==> src/rtl/cpu_clk_ctrl_if.sv <==
// cpu_clk_ctrl_if: board-side and CPU-side signals of the clock controller.
// master drives the switches/button/halt, slave is the controller.
interface cpu_clk_ctrl_if;
  logic        frq_switch;
  logic        run_sw;
  logic        step_btn;
  logic        halt_req;
  logic        cpu_ce;
  logic        cpu_clk;
  logic        halted;
  logic [1:0]  mode;
  logic [31:0] ce_count;

  modport master (
    output frq_switch, run_sw, step_btn, halt_req,
    input  cpu_ce, cpu_clk, halted, mode, ce_count
  );

  modport slave (
    input  frq_switch, run_sw, step_btn, halt_req,
    output cpu_ce, cpu_clk, halted, mode, ce_count
  );
endinterface

==> src/rtl/cpu_clk_ctrl.sv <==
// cpu_clk_ctrl: run/step/halt controller producing the CPU clock enable.
// Free-run at two speeds, debounced single step, halt on CPU request.
module cpu_clk_ctrl #(
  parameter int unsigned FAST_DIV   = 31,
  parameter int unsigned SLOW_DIV   = 2500001,
  parameter int unsigned DEB_CYCLES = 1000000
) (
  input logic           clk_in,
  input logic           rst,
  cpu_clk_ctrl_if.slave bus
);
  typedef enum logic [1:0] {
    STEP = 2'd0,
    RUN  = 2'd1,
    HALT = 2'd2
  } state_t;

  localparam logic [31:0] FAST_LAST = 32'(FAST_DIV - 1);
  localparam logic [31:0] SLOW_LAST = 32'(SLOW_DIV - 1);
  localparam logic [31:0] DEB_LAST  = 32'(DEB_CYCLES - 1);

  state_t      state;
  logic [1:0]  frq_q;
  logic [1:0]  run_q;
  logic [1:0]  btn_q;
  logic        frq_s;
  logic        run_s;
  logic        btn_s;
  logic        stable;
  logic        step_evt;
  logic [31:0] deb_cnt;
  logic [31:0] cnt;
  logic [31:0] div_last;
  logic        div_sel;
  logic        wrap;
  logic        fire;
  logic        ce;
  logic        clk_q;
  logic        halted_q;
  logic [31:0] ce_cnt;

  assign frq_s    = frq_q[1];
  assign run_s    = run_q[1];
  assign btn_s    = btn_q[1];
  assign div_last = div_sel ? FAST_LAST : SLOW_LAST;
  assign wrap     = (cnt == div_last);

  always_ff @(posedge clk_in) begin
    if (rst) begin
      frq_q <= '0;
      run_q <= '0;
      btn_q <= '0;
    end else begin
      frq_q <= {frq_q[0], bus.frq_switch};
      run_q <= {run_q[0], bus.run_sw};
      btn_q <= {btn_q[0], bus.step_btn};
    end
  end

  // Accept a new button level only after it has held for DEB_CYCLES.
  always_ff @(posedge clk_in) begin
    if (rst) begin
      stable   <= 1'b0;
      deb_cnt  <= '0;
      step_evt <= 1'b0;
    end else begin
      step_evt <= 1'b0;
      if (btn_s == stable) begin
        deb_cnt <= '0;
      end else if (deb_cnt == DEB_LAST) begin
        stable   <= btn_s;
        deb_cnt  <= '0;
        step_evt <= btn_s;
      end else begin
        deb_cnt <= deb_cnt + 32'd1;
      end
    end
  end

  always_comb begin
    fire = 1'b0;
    unique case (state)
      STEP:    fire = step_evt && !ce;
      RUN:     fire = wrap && !bus.halt_req;
      default: fire = 1'b0;
    endcase
  end

  always_ff @(posedge clk_in) begin
    if (rst) begin
      state    <= STEP;
      cnt      <= '0;
      div_sel  <= 1'b1;
      ce       <= 1'b0;
      clk_q    <= 1'b0;
      halted_q <= 1'b0;
      ce_cnt   <= '0;
    end else begin
      ce <= fire;
      if (fire) begin
        clk_q  <= ~clk_q;
        ce_cnt <= ce_cnt + 32'd1;
      end
      // Speed changes only land on a period boundary.
      if (state != RUN || wrap)
        div_sel <= frq_s;
      unique case (state)
        STEP: begin
          cnt <= '0;
          if (run_s)
            state <= RUN;
        end
        RUN: begin
          if (bus.halt_req) begin
            state    <= HALT;
            halted_q <= 1'b1;
            cnt      <= '0;
          end else if (wrap) begin
            cnt <= '0;
            if (!run_s)
              state <= STEP;
          end else begin
            cnt <= cnt + 32'd1;
          end
        end
        HALT: begin
          cnt <= '0;
          if (step_evt && !bus.halt_req) begin
            state    <= run_s ? RUN : STEP;
            halted_q <= 1'b0;
          end
        end
        default: begin
          state <= STEP;
          cnt   <= '0;
        end
      endcase
    end
  end

  assign bus.cpu_ce   = ce;
  assign bus.cpu_clk  = clk_q;
  assign bus.halted   = halted_q;
  assign bus.mode     = state;
  assign bus.ce_count = ce_cnt;
endmodule

==> src/flat_wrapper.sv <==
// flat-port wrapper written by rule: the top's interface ports become plain ports
module cpu_clk_ctrl_flat 
#(
  parameter int unsigned FAST_DIV   = 31,
  parameter int unsigned SLOW_DIV   = 2500001,
  parameter int unsigned DEB_CYCLES = 1000000
)
  (clk_in, rst, bus_frq_switch, bus_run_sw, bus_step_btn, bus_halt_req, bus_cpu_ce, bus_cpu_clk, bus_halted, bus_mode, bus_ce_count);
  cpu_clk_ctrl_if bus_i ();
  input logic clk_in;
  input logic rst;
  input wire logic [$bits(bus_i.frq_switch)-1:0] bus_frq_switch;
  input wire logic [$bits(bus_i.run_sw)-1:0] bus_run_sw;
  input wire logic [$bits(bus_i.step_btn)-1:0] bus_step_btn;
  input wire logic [$bits(bus_i.halt_req)-1:0] bus_halt_req;
  output wire logic [$bits(bus_i.cpu_ce)-1:0] bus_cpu_ce;
  output wire logic [$bits(bus_i.cpu_clk)-1:0] bus_cpu_clk;
  output wire logic [$bits(bus_i.halted)-1:0] bus_halted;
  output wire logic [$bits(bus_i.mode)-1:0] bus_mode;
  output wire logic [$bits(bus_i.ce_count)-1:0] bus_ce_count;
  assign bus_i.frq_switch = bus_frq_switch;
  assign bus_i.run_sw = bus_run_sw;
  assign bus_i.step_btn = bus_step_btn;
  assign bus_i.halt_req = bus_halt_req;
  assign bus_cpu_ce = bus_i.cpu_ce;
  assign bus_cpu_clk = bus_i.cpu_clk;
  assign bus_halted = bus_i.halted;
  assign bus_mode = bus_i.mode;
  assign bus_ce_count = bus_i.ce_count;
  cpu_clk_ctrl #(.FAST_DIV(FAST_DIV), .SLOW_DIV(SLOW_DIV), .DEB_CYCLES(DEB_CYCLES)) u_core (.clk_in(clk_in), .rst(rst), .bus(bus_i));
endmodule
==> config.mk <==
export PLATFORM = ihp-sg13g2
export DESIGN_NAME = cpu_clk_ctrl_flat
export DESIGN_NICKNAME = d
export VERILOG_FILES = /design/src/rtl/cpu_clk_ctrl_if.sv /design/src/rtl/cpu_clk_ctrl.sv /design/src/flat_wrapper.sv
export SDC_FILE = /design/constraint.sdc
export NUM_CORES = 1
export LEC_CHECK = 0
export BUFFER_PORTS_ARGS = -buffer_cell sg13g2_buf_4
export CORE_ASPECT_RATIO = 0.75
export CORE_MARGIN = 20
export CORE_UTILIZATION = 35
export DETAILED_ROUTE_END_ITERATION = 16
export GPL_TIMING_DRIVEN = 0
export PLACE_DENSITY = 0.57
export SLEW_MARGIN = 20
export SYNTH_ARGS = -nofsm -noshare
export SYNTH_HDL_FRONTEND = slang
export SYNTH_SLANG_ARGS = --single-unit
==> constraint.sdc <==
create_clock -name clk_in -period 1.95 [get_ports clk_in]
set_input_delay 0.39 -clock clk_in [delete_from_list [all_inputs] [get_ports clk_in]]
set_output_delay 0.39 -clock clk_in [all_outputs]
set_load 0.01 [all_outputs]
Word-level counts from Yosys, hierarchy flattened
Cells that the tools add are included.
{"block": "classes", "mux": 12, "n_eq_ne": 11, "addsub": 3, "reduce_logical": 14, "bitwise": 4}
{"op": "$add 32x1->32 const B", "count": 3}
{"op": "$eq 32x20->1 const B", "count": 1}
{"op": "$eq 32x32->1", "count": 1}
{"op": "$mux 22", "count": 1}
{"op": "$mux 2", "count": 5}
{"op": "$ne 2x1->1 const B", "count": 3}
{"op": "$pmux 2 s3", "count": 1}
{"op": "$reduce_or 3->1", "count": 2}
{"op": "$not 1->1", "count": 4}
{"op": "$pmux 1 s2", "count": 2}
{"op": "$reduce_and 4->1", "count": 1}
{"op": "$reduce_or 4->1", "count": 1}
{"op": "$logic_and 1x1->1", "count": 3}
{"op": "$mux 1", "count": 3}
{"op": "$ne 3x2->1 const B", "count": 1}
{"op": "$ne 3x3->1 const B", "count": 1}
{"op": "$reduce_and 3->1", "count": 1}
{"op": "$eq 2x1->1 const B", "count": 1}
{"op": "$eq 2x2->1 const B", "count": 1}
{"op": "$logic_not 1->1", "count": 2}
{"op": "$logic_not 2->1", "count": 1}
{"op": "$ne 2x2->1 const B", "count": 1}
{"op": "$reduce_and 2->1", "count": 1}
{"op": "$reduce_bool 2->1", "count": 1}
{"op": "2 further kinds", "count": 2}
{"block": "totals", "out_inout_bits": 37, "word_cells": 57, "regBits": 110}

Logic depth before layout (Yosys ltp)
Gate-level depths: netlist of the first run.
{"block": "depth", "ltp_word": 5, "ltp_mapped": 9, "depth_no_buf": 6}

Worst setup path before layout of the first run
Ideal clock, no wire load.
{"block": "synth_timing", "path_kind": "reg-to-reg", "startpoint": "register u_core.ce_cnt[3], in the netlist u_core.bus.ce_count[3]", "endpoint": "register u_core.ce_cnt[31], in the netlist u_core.bus.ce_count[31]", "arrival_time_ns": 1.396, "required_time_ns": 1.828, "period_less_slack_ns": 1.518, "path_buffers": 1, "slack_ns": 0.432, "path_stages_with_launch": 8, "cell_sequence": "dfrbpq_1 nand4_1 nor3_2 and4_1 buf_8 nand3_1 nor4_2 mux2_1"}
{"block": "synth_between", "elab_chain_cells": 1}
{"item": "start, declared", "line": "cpu_clk_ctrl.sv:40", "source": "logic [31:0] ce_cnt;"}
{"item": "start signal, assigned", "line": "cpu_clk_ctrl.sv:102", "source": "ce_cnt <= ce_cnt + 32'd1;"}
{"item": "$add 32x1->32", "line": "cpu_clk_ctrl.sv:102"}
Every way passes these cells.
A chain may end at the register's enable or synchronous reset.

Worst setup path after layout of the first run
{"block": "layout_timing", "startpoint": "register u_core.cnt[16]", "endpoint": "register u_core.ce_cnt[17], in the netlist u_core.bus.ce_count[17]"}
{"block": "layout_between", "elab_chain_cells": 3}
{"item": "start, declared", "line": "cpu_clk_ctrl.sv:32", "source": "logic [31:0] cnt;"}
{"item": "start signal, assigned", "line": "cpu_clk_ctrl.sv:123", "source": "cnt <= cnt + 32'd1;"}
{"item": "$eq 32x32->1", "line": "cpu_clk_ctrl.sv:46", "source": "assign wrap = (cnt == div_last);"}
{"item": "$logic_and 1x1->1", "line": "cpu_clk_ctrl.sv:84", "source": "RUN: fire = wrap && !bus.halt_req;"}
{"item": "$pmux 1 s2", "line": "cpu_clk_ctrl.sv:82", "source": "unique case (state)"}
Every way passes these cells.

==> key figures, run 1 <==
STA
  • Final slew viol count: 0
  • RSZ-0062 raised after global routing: false
  • Max Clock Freq: 561 MHz
  • Final min period: 1.78 ns
  • Fin. Hold Viols: 0
  • Final setup vio count: 0
  • Skew final: 0.00559 ns
  • Max-fanout violation count: 1
  • Worst Tran Pin Value: 0.310 ns
  • Slew headroom: 0.876
  • Final period utilization: 0.914
  • Setup ws final: 0.167 ns

Status
  • Failing checks: fanout limit
  • Status: complete, but fails checks

Pwr
  • Leak: 1.03 uW
  • Overall power: 4990 uW
  • Peak supply drop: 6420 uV
  • PwrDens: 397 nW/um2

Global route
  • Grt ovf: 0
  • Gr usage total: 0.0544
  • Vias in the first global route: 4612
  • Initial antenna violation count: 0
  • First-pass GRT wire length: 28800 um
  • Pin count of the biggest net entering global routing: 17

Route
  • Via count: 4328
  • Antenna Nets Post-Route: 0
  • DR WL Metal4: 261 um
  • First-pass DRT Iterations: 4
  • Wl on Metal2: 9250 um
  • DRT iter0 DRCs: 109
  • Routed wire per std cell: 22.6 um
  • DR top layer: Metal4
  • Vias per cell: 5.50
  • Total routed wirelength: 17800 um
  • DRC: 0
  • Metal3 WL: 8270 um

Final layout
  • FILL cells: 1741
  • Proportion of layout cells with a drive suffix above 1: 0.0966
  • Post-layout net count: 793
  • Diodes inserted: 0
  • Non-Filler Instances: 787
  • Area added between synthesis and finish: 23.3%
  • Final instance area: 12600 um2

Setup path
  • Max FO, Critical Path: 8
  • Element type at the critical path end: register
  • Reg-to-Reg Start: u_core.cnt[16]
  • Critical path required time: 2.12 ns
  • FF-to-FF setup slack: 0.17 ns
  • CP arrival: 1.95 ns
  • Reg-to-reg endpoint: u_core.bus.ce_count[17]
  • Length in cells of the worst reg-to-reg path: 12
  • Worst Setup Path Type: reg -> reg
  • Startpoint types: register

Synthesis
  • Synth Area per Inst: 17.2 um2
  • Synth warn: 1
  • Count leader, synth: dfrbpq_1
  • Yosys top cell area share: 0.529
  • Flops & latches, synth: 110
  • Top_reg_cell synth: dfrbpq_1
  • Synth area leaders: dfrbpq_1, nor2_1, xor2_1
  • Synth unique cells: 31
  • Sequential element share of the synthesized area: 0.529
  • Mapped Area: 10200 um2
  • Post-synth top cells: dfrbpq_1, nor2_1, xor2_1
  • Area leader, netlist: dfrbpq_1
  • Mapped Cells: 591

Floorplan
  • Die height: 188 um
  • Initial Utilization: 0.360
  • Num rows: 38
  • Well Taps: 0
  • Die width: 237 um
  • Area of the core: 28300 um2
  • Die area: 44500 um2
  • Io pins: 43

Clocking
  • Clk sinks: 110
  • CTS tree: done
  • H-Tree Depth: 4
  • CTS Root Cell: buf_8
  • Clock-pin slew on the worst setup and hold paths: 0.03 ns
  • Clock Latency Late Sink: 0.30 ns
  • CTS Buffer Depth: 2
  • CTS Buf Count: 17

Min path
  • WHS Endpoint: u_core.run_q[0]
  • Hold Path Depth: 2
  • Hold Crit Start: bus_run_sw
  • HP Class: in -> reg

Placed design
  • Routability Congestion: 0.465
  • Post-Place Cell Area: 11700 um2
  • Pre-CTS setup slack: -0.115 ns
  • Post-placement cell count: 763
  • IO buf count: 42
  • Hpwl dp: 14200 um

Flow run
  • Max Cap Viol: 0
repair_timing:
| item | CTS | global route |
|---|---|---|
| pin swaps | 0 | 3 |
| endpoints found under the hold margin | 0 | 0 |
| setup buffers | 0 | 5 |
| setup endpoints to repair | 9 | 12 |
| hold buffers | 0 | 0 |
| resized for setup | 3 | 1 |
layer usage:
metal | up-vias | global-route usage
Metal1 | 2387 | -
Metal2 | 1897 | 0.122
Metal3 | 44 | 0.0975
Metal4 | 0 | 0.000577
Metal5 | - | 0
report_power, final:
part,total [uW],switching (uW),internal (uW)
logic,75.2,52.7,22.4
clock network,1850,616,1230
registers,3070,4.12,3060
total,4990,673,4320
per-stage QoR:
| stage | util | hold WS [ns] | setup TNS [ns] |
|---|---|---|---|
| after global routing | 0.444 | 0.223 | 0 |
| after global placement | 0.410 | 0.249 | 0 |
| after detailed placement | 0.415 | 0.250 | -0.916 |
| after floorplan | - | 0.246 | 0 |
| after CTS | 0.443 | 0.231 | 0 |
| final | 0.444 | 0.248 | 0 |
cells in the final DEF (no fill, tap or decap), types with 20 or more instances in the layout:
cell type / netlist / layout
o21ai_1: 26 / 26
nand3_1: 30 / 30
buf_4: 0 / 43
nand4_1: 29 / 29
xnor2_1: 29 / 29
a21oi_1: 26 / 25
nand2_1: 35 / 35
xor2_1: 36 / 36
nor2b_1: 20 / 20
dfrbpq_1: 110 / 110
buf_1: 30 / 53
tiehi: 1 / 110
or3_1: 20 / 20
nor2_1: 89 / 89
flip-flops by register name (all words and copies together), names as in the netlist, 2 cells and up:
name,count
u_core.bus.ce_count,32
u_core.cnt,32
u_core.deb_cnt,32
u_core.btn_q,2
u_core.bus.mode,2
u_core.frq_q,2
u_core.run_q,2
cell families after synthesis:
family,count (synthesis),share of synthesized area
AND/OR/NAND/NOR,297,0.273
flip-flops,110,0.529
XOR/XNOR,65,0.0926
AO/OA/AOI/OAI,55,0.0501
buffers and inverters,54,0.0385
multiplexers,9,0.0160
other,1,0.000713
worst max-delay path, cell delays in order (launching register included):
cell and delay (ns):
dfrbpq_1 0.16, buf_2 0.07, buf_1 0.15, nor4_1 0.14, nand2_1 0.14, nor4_2 0.17
a21oi_2 0.13, buf_2 0.13, buf_2 0.14, buf_2 0.11, buf_2 0.12, o21ai_1 0.12
a21oi_1 0.08
worst max-delay path by stage:
stage / from / end / slack, ns / cells after the start
CTS: u_core.cnt[16] / u_core.bus.ce_count[12] / 0.04 / 12
finish: u_core.cnt[16] / u_core.bus.ce_count[17] / 0.17 / 12
floorplan: u_core.bus.ce_count[3] / u_core.bus.ce_count[31] / 0.43 / 7
global placement: u_core.bus.ce_count[2] / u_core.bus.ce_count[31] / 0.16 / 7
global route: u_core.cnt[16] / u_core.bus.ce_count[18] / 0.007 / 12
detailed placement: u_core.cnt[16] / u_core.bus.ce_count[16] / -0.11 / 12
cell type report:
class	instances	area, um2	area share
timing repair buffer	68	809	0.0644
sequential	110	5390	0.429
multi-input combinational	426	4410	0.351
tie	110	798	0.0636
clock inverter	2	10.9	0.000867
clock buffer	17	749	0.0597
buffer	38	305	0.0243
inverter	16	87.1	0.00693
No activity file was read; power rests on OpenSTA's default activity.
==> inputs of run 2 (changes only) <==
--- a/config.mk
+++ b/config.mk
@@ -10,6 +10,6 @@
 export CORE_MARGIN = 20
-export CORE_UTILIZATION = 35
+export CORE_UTILIZATION = 60
 export DETAILED_ROUTE_END_ITERATION = 16
 export GPL_TIMING_DRIVEN = 0
-export PLACE_DENSITY = 0.57
+export PLACE_DENSITY = 0.87
 export SLEW_MARGIN = 20
==> constraint.sdc (replaced) <==
create_clock -name clk_in -period 1.95 [get_ports clk_in]
set_input_delay 0.195 -clock clk_in [delete_from_list [all_inputs] [get_ports clk_in]]
set_output_delay 0.195 -clock clk_in [all_outputs]
set_load 0.01 [all_outputs]
==> key figures, run 2 (synthesized netlist as in run 1, its figures left out) <==
Clocking
  • CTS tree: done
  • CTS Root Cell: buf_8
  • CTS Buffer Depth: 2 (unchanged)
  • H-Tree Depth: 4 (unchanged)
  • CTS Buf Count: 17 (unchanged)
  • Clock-pin slew on the worst setup and hold paths: 0.03 ns (about the same)
  • Clock Latency Late Sink: 0.29 ns (about the same)
  • Clk sinks: 110 (unchanged)

Setup path
  • Critical-path top delay cell: or4_1
  • Cell Chain, Critical Path: or4_1 > or3_1 > nor4_2 > a21oi_2 > buf_2 > buf_2 > buf_2 > buf_1 > o21ai_1 > a21oi_1
  • Worst Setup Path Type: reg -> reg
  • Startpoint types: register
  • Buf/Inv on CP: 4 (-2)
  • Critical path required time: 2.12 ns (about the same)
  • CP arrival: 1.96 ns (about the same)
  • Element type at the critical path end: register
  • Most frequent CP cell: buf_2
  • Max FO, Critical Path: 8 (unchanged)
  • Delay-heaviest family, CP: simple AND/OR/NAND/NOR gates
  • Slowest Stage Delay on Critical Path: 0.25 ns (+0.08 ns)

Final layout
  • Final core occ: 0.762 (+0.318)
  • Diodes inserted: 0 (unchanged)
  • Final instance area: 12600 um2 (about the same)
  • Proportion of layout cells with a drive suffix above 1: 0.0954 (-0.00115)
  • Area added between synthesis and finish: 23.3% (about the same)
  • Post-layout net count: 792 (-0.13%)
  • Most frequent cells in the layout: dfrbpq_1, tiehi, nor2_1
  • FILL cells: 667 (-62%)

STA
  • Slew headroom: 0.864 (-0.0126)
  • Final setup vio count: 0 (unchanged)
  • Skew final: 0.00476 ns (-0.000826 ns)
  • Final period utilization: 0.920 (+0.00619)
  • Final slew viol count: 0 (unchanged)
  • Final min period: 1.79 ns (+0.0121 ns)
  • Worst Tran Pin Value: 0.342 ns (+0.0315 ns)
  • Hold WS: 0.0492 ns (-0.199 ns)
  • Max-fanout violation count: 1 (unchanged)
  • Fin. Hold Viols: 0 (unchanged)
  • Max Clock Freq: 557 MHz (-0.67%)

Route
  • First-pass DRT Iterations: 4 (unchanged)
  • DR WL Metal4: 505 um (+93%)
  • DR top layer: Metal5
  • Routed wire per std cell: 22.1 um (-2.2%)
  • Wl on Metal2: 9650 um (+4.4%)
  • Via count: 4511 (+4.2%)
  • DRC: 0 (unchanged)
  • Vias per cell: 5.74 (+4.4%)
  • Antenna Nets Post-Route: 0 (unchanged)
  • Total routed wirelength: 17400 um (-2.3%)
  • Metal3 WL: 7180 um (-13%)
  • DRT iter0 DRCs: 271 (+150%)

Status
  • Status: complete, but fails checks
  • Failing checks: fanout limit

Placed design
  • Post-Place Cell Area: 11700 um2 (unchanged)
  • Routability Congestion: 0.473 (+1.7%)
  • Hpwl dp: 13000 um (-8.3%)
  • IO buf count: 42 (unchanged)

Global route
  • Grt ovf: 0 (unchanged)
  • Pin count of the biggest net entering global routing: 17 (unchanged)
  • Initial antenna violation count: 0 (unchanged)
  • Vias in the first global route: 4619 (+0.15%)
  • Gr usage total: 0.0827 (+0.0283)
  • First-pass GRT wire length: 28600 um (-0.45%)

Pwr
  • P_int: 4320 uW (about the same)
  • Switch share: 0.134 (-0.000610)
  • Flop pwr share: 0.615 (about the same)
  • Comb power frac: 0.015 (about the same)
  • Net Sw Power: 669 uW (-0.54%)
  • Peak supply drop: 5560 uV (-13%)
  • PwrDens: 397 nW/um2 (about the same)
  • Clock network power share: 0.369 (about the same)
  • Leak: 0.323 uW (-69%)

Floorplan
  • Die width: 190 um (-20%)
  • Initial Utilization: 0.618 (+0.258)
  • Io pins: 43 (unchanged)
  • Die area: 29100 um2 (-35%)
  • Area of the core: 16500 um2 (-42%)
  • Die height: 153 um (-19%)
  • Well Taps: 0 (unchanged)
  • Num rows: 29 (-24%)

Flow run
  • Max Cap Viol: 0 (unchanged)

Min path
  • HP Class: in -> reg
-- run 2: cell types whose count changed in the layout (fill, tap and decap cells not counted), sizes merged --
cell | before | now
buf | 123 | 122
-- run 2: through the flow --
stage / setup WS (ns) / setup TNS [ns] / total power (uW) / instances
after floorplan: 0.432 / 0 / 3140 / 700
after global placement: 0.238 / 0 / 3160 / 742
after detailed placement: 0.0127 / 0 / 3170 / 763
after CTS: 0.0580 / 0 / 5010 / 782
after global routing: -0.0108 / -0.0168 / 5090 / 786
final: 0.155 / 0 / 4990 / 786
-- run 2: cell type report --
| type | instances | area, um2 | area share |
|---|---|---|---|
| flip-flops and latches | 110 | 5390 | 0.429 |
| multi-input cells | 426 | 4420 | 0.352 |
| tie cells | 110 | 798 | 0.0636 |
| repair buffers | 67 | 793 | 0.0632 |
| clock buffers | 17 | 749 | 0.0597 |
| plain buffers | 38 | 305 | 0.0243 |
| inverters | 16 | 87.1 | 0.00694 |
| clock inverters | 2 | 10.9 | 0.000867 |
-- run 2: worst register-to-register path: cells and delay by family (launching register included) --
kind / cells / stage delay, ns
buf+inv: 4 / 0.51
simple gates: 3 / 0.59
flops: 1 / 0.20
compound gates: 3 / 0.36
-- run 2: timing repair --
item                                    4_1_cts  5_1_grt
hold buffers                                  0        0
resized for setup                             2        2
setup buffers                                 0        4
endpoints found under the setup margin        8        9
pin swaps                                     0        2
-- run 2: power by group through the flow --
stage,Sequential [uW],Clock [uW],Combinational [uW]
floorplan,3090,0,48.3
global placement,3100,0,65.6
detailed placement,3100,0,71.3
CTS,3070,1870,72.2
global route,3070,1940,87.9
finish,3070,1840,76.9
-- run 2: per-layer routing --
layer / global-route usage / vias up
Metal4: 0 / 2
Metal2: 0.218 / 2037
Metal1: - / 2385
Metal3: 0.124 / 87
Metal5: 0 / -
-- run 2: path summary, 6_finish.rpt --
check | start | end | slack, ns | depth (start not counted)
worst max-delay path | u_core.cnt[26] | u_core.bus.ce_count[15] | 0.16 | 10
worst min register to register | u_core.run_q[0] | u_core.run_q[1] | 0.26 | 1
worst max register to register | u_core.cnt[26] | u_core.bus.ce_count[15] | 0.16 | 10
worst min-delay path | bus_frq_switch | u_core.frq_q[0] | 0.05 | 2
==> inputs of run 3 (changes only) <==
- CORE_UTILIZATION: 60 -> 55
- PLACE_DENSITY: 0.87 -> 0.81
==> key figures, run 3 (synthesized netlist as in run 1, its figures left out) <==
Clocking
  • H-Tree Depth: 4 (unchanged)
  • Clock Latency Late Sink: 0.30 ns (about the same)
  • Clock-pin slew on the worst setup and hold paths: 0.03 ns (about the same)
  • Clk sinks: 110 (unchanged)
  • CTS Buffer Depth: 2 (unchanged)
  • CTS tree: done
  • CTS Root Cell: buf_8
  • CTS hold repair buffers: 0 (unchanged)
  • CTS Buf Count: 17 (unchanged)

Setup path
  • Critical path required time: 2.13 ns (about the same)
  • Element type at the critical path end: register
  • Reg-to-Reg Start: u_core.bus.ce_count[2]
  • Startpoint types: register
  • Crit path launch: u_core.bus.ce_count[2]
  • Critical-path top delay cell: nand4_1
  • Delay-heaviest family, CP: simple AND/OR/NAND/NOR gates
  • Worst Setup Path Type: reg -> reg
  • Buf/Inv on CP: 2 (-2)
  • CP arrival: 1.99 ns (+0.03 ns)
  • Max FO, Critical Path: 8 (unchanged)
  • Cell Chain, Critical Path: nand4_1 > nor3_2 > buf_1 > and4_1 > buf_8 > nand3_1 > nor4_2 > mux2_1
  • Slowest Stage Delay on Critical Path: 0.28 ns (+0.03 ns)

Final layout
  • Area added between synthesis and finish: 23.5%
  • FILL cells: 787 (+18%)
  • Post-layout net count: 792 (unchanged)
  • Final instance area: 12600 um2 (+0.16%)
  • Non-Filler Instances: 786 (unchanged)
  • Proportion of layout cells with a drive suffix above 1: 0.102 (+0.00636)
  • Area of the multi-input gates: 4440 um2 (+0.33%)
  • Area occupied by registers: 5390 um2 (unchanged)
  • Most frequent cells in the layout: dfrbpq_1, tiehi, nor2_1
  • Diodes inserted: 0 (unchanged)

Placed design
  • Hpwl dp: 13800 um (+6.4%)
  • Routability Congestion: 0.473 (about the same)
  • Post-placement cell count: 763 (unchanged)
  • Post-Place Cell Area: 11700 um2 (unchanged)
  • Pre-CTS setup slack: -0.107 ns (-0.119 ns)
  • IO buf count: 42 (unchanged)

STA
  • Final period utilization: 0.924 (+0.00414)
  • Max Clock Freq: 555 MHz (-0.45%)
  • Max-fanout violation count: 1 (unchanged)
  • Setup ws final: 0.147 ns (-0.00806 ns)
  • Worst Tran Pin Value: 0.308 ns (-0.0340 ns)
  • Hold WS: 0.0525 ns (+0.00324 ns)
  • Final setup vio count: 0 (unchanged)
  • Skew final: 0.00840 ns (+0.00364 ns)
  • Final min period: 1.80 ns (+0.00806 ns)
  • RSZ-0062 raised after global routing: false
  • Slew headroom: 0.877 (+0.0136)
  • Final slew viol count: 0 (unchanged)
  • Fin. Hold Viols: 0 (unchanged)

Pwr
  • Clock network power share: 0.371 (+0.002)
  • Net Sw Power: 682 uW (+2.0%)
  • Comb power frac: 0.015 (about the same)
  • Peak supply drop: 6950 uV (+25%)
  • Flop pwr share: 0.614 (about the same)
  • P_int: 4320 uW (about the same)
  • Overall power: 5000 uW (+0.28%)
  • Switch share: 0.137 (+0.00228)
  • Leak: 0.403 uW (+25%)
  • PwrDens: 398 nW/um2 (+0.12%)

Floorplan
  • Well Taps: 0 (unchanged)
  • Io pins: 43 (unchanged)
  • Die height: 158 um (+3.3%)
  • Die width: 197 um (+3.5%)
  • Die area: 31100 um2 (+6.9%)
  • Initial Utilization: 0.572 (-0.0462)
  • Area of the core: 17800 um2 (+8.1%)
  • Num rows: 30 (+3.4%)

Status
  • Status: complete, but fails checks
  • Failing checks: fanout limit

Global route
  • Vias in the first global route: 4602 (-0.37%)
  • Gr usage total: 0.0806 (-0.00217)
  • Initial antenna violation count: 0 (unchanged)
  • Pin count of the biggest net entering global routing: 17 (unchanged)
  • First-pass GRT wire length: 29200 um (+1.9%)
  • Grt ovf: 0 (unchanged)

Route
  • First-pass DRT Iterations: 4 (unchanged)
  • DR WL Metal4: 430 um (-15%)
  • Antenna Nets Post-Route: 0 (unchanged)
  • Metal3 WL: 7360 um (+2.4%)
  • Via count: 4467 (-0.98%)
  • DRT iter0 DRCs: 228 (-16%)
  • Vias per cell: 5.68 (-0.98%)
  • Routed wire per std cell: 22.9 um (+3.4%)
  • Wl on Metal2: 10100 um (+5.1%)
  • Total routed wirelength: 18000 um (+3.4%)
  • DRC: 0 (unchanged)

Min path
  • Hold Crit Start: bus_step_btn
  • HP Class: in -> reg

Flow run
  • Max Cap Viol: 0 (unchanged)
-- run 3: final timing paths --
kind                                                end  slack [ns]  depth (start not counted)
worst max-delay path            u_core.bus.ce_count[31]        0.15                          8
worst min-delay path                    u_core.btn_q[0]        0.05                          2
worst max register to register  u_core.bus.ce_count[31]        0.15                          8
worst min register to register          u_core.run_q[1]        0.25                          1
-- run 3: per-stage QoR --
step           utilization  TNS [ns]
2_1_floorplan            -         0
3_3_place_gp         0.651         0
3_5_place_dp         0.659    -0.564
4_1_cts              0.704         0
5_1_grt              0.707         0
6_report             0.707         0
-- run 3: what timing repair did --
action | CTS | global route
pin swaps | 1 | 3
setup buffers | 1 | 3
gates resized for setup | 3 | 5
endpoints found under the setup margin | 9 | 8
-- run 3: routing by layer --
| layer | up-vias | share of wire | GRT usage |
|---|---|---|---|
| Metal5 | - | 0.0017 | 0 |
| Metal2 | 1983 | 0.56 | 0.218 |
| Metal3 | 97 | 0.41 | 0.117 |
| Metal4 | 2 | 0.024 | 0.00178 |
| Metal1 | 2385 | - | - |
-- run 3: area by class of cell --
type	instances	area share
sequential	110	0.429
multi-input combinational	426	0.353
timing repair buffer	67	0.0635
tie	110	0.0635
clock buffer	17	0.0596
buffer	38	0.0242
inverter	16	0.00693
clock inverter	2	0.000866
-- run 3: power by group through the flow --
stage | Sequential, uW | Clock, uW | Combinational, uW
finish | 3070 | 1850 | 77.4
detailed placement | 3100 | 0 | 72.2
floorplan | 3090 | 0 | 48.3
global route | 3070 | 1960 | 88.2
global placement | 3100 | 0 | 66.4
CTS | 3070 | 1880 | 73.0
-- run 3: worst register-to-register path: cells and delay by family (launching register included) --
| family | cells | stage delay, ns |
|---|---|---|
| buffers and inverters | 2 | 0.30 |
| DFF | 1 | 0.24 |
| muxes | 1 | 0.19 |
| and+or+nand+nor | 5 | 0.97 |
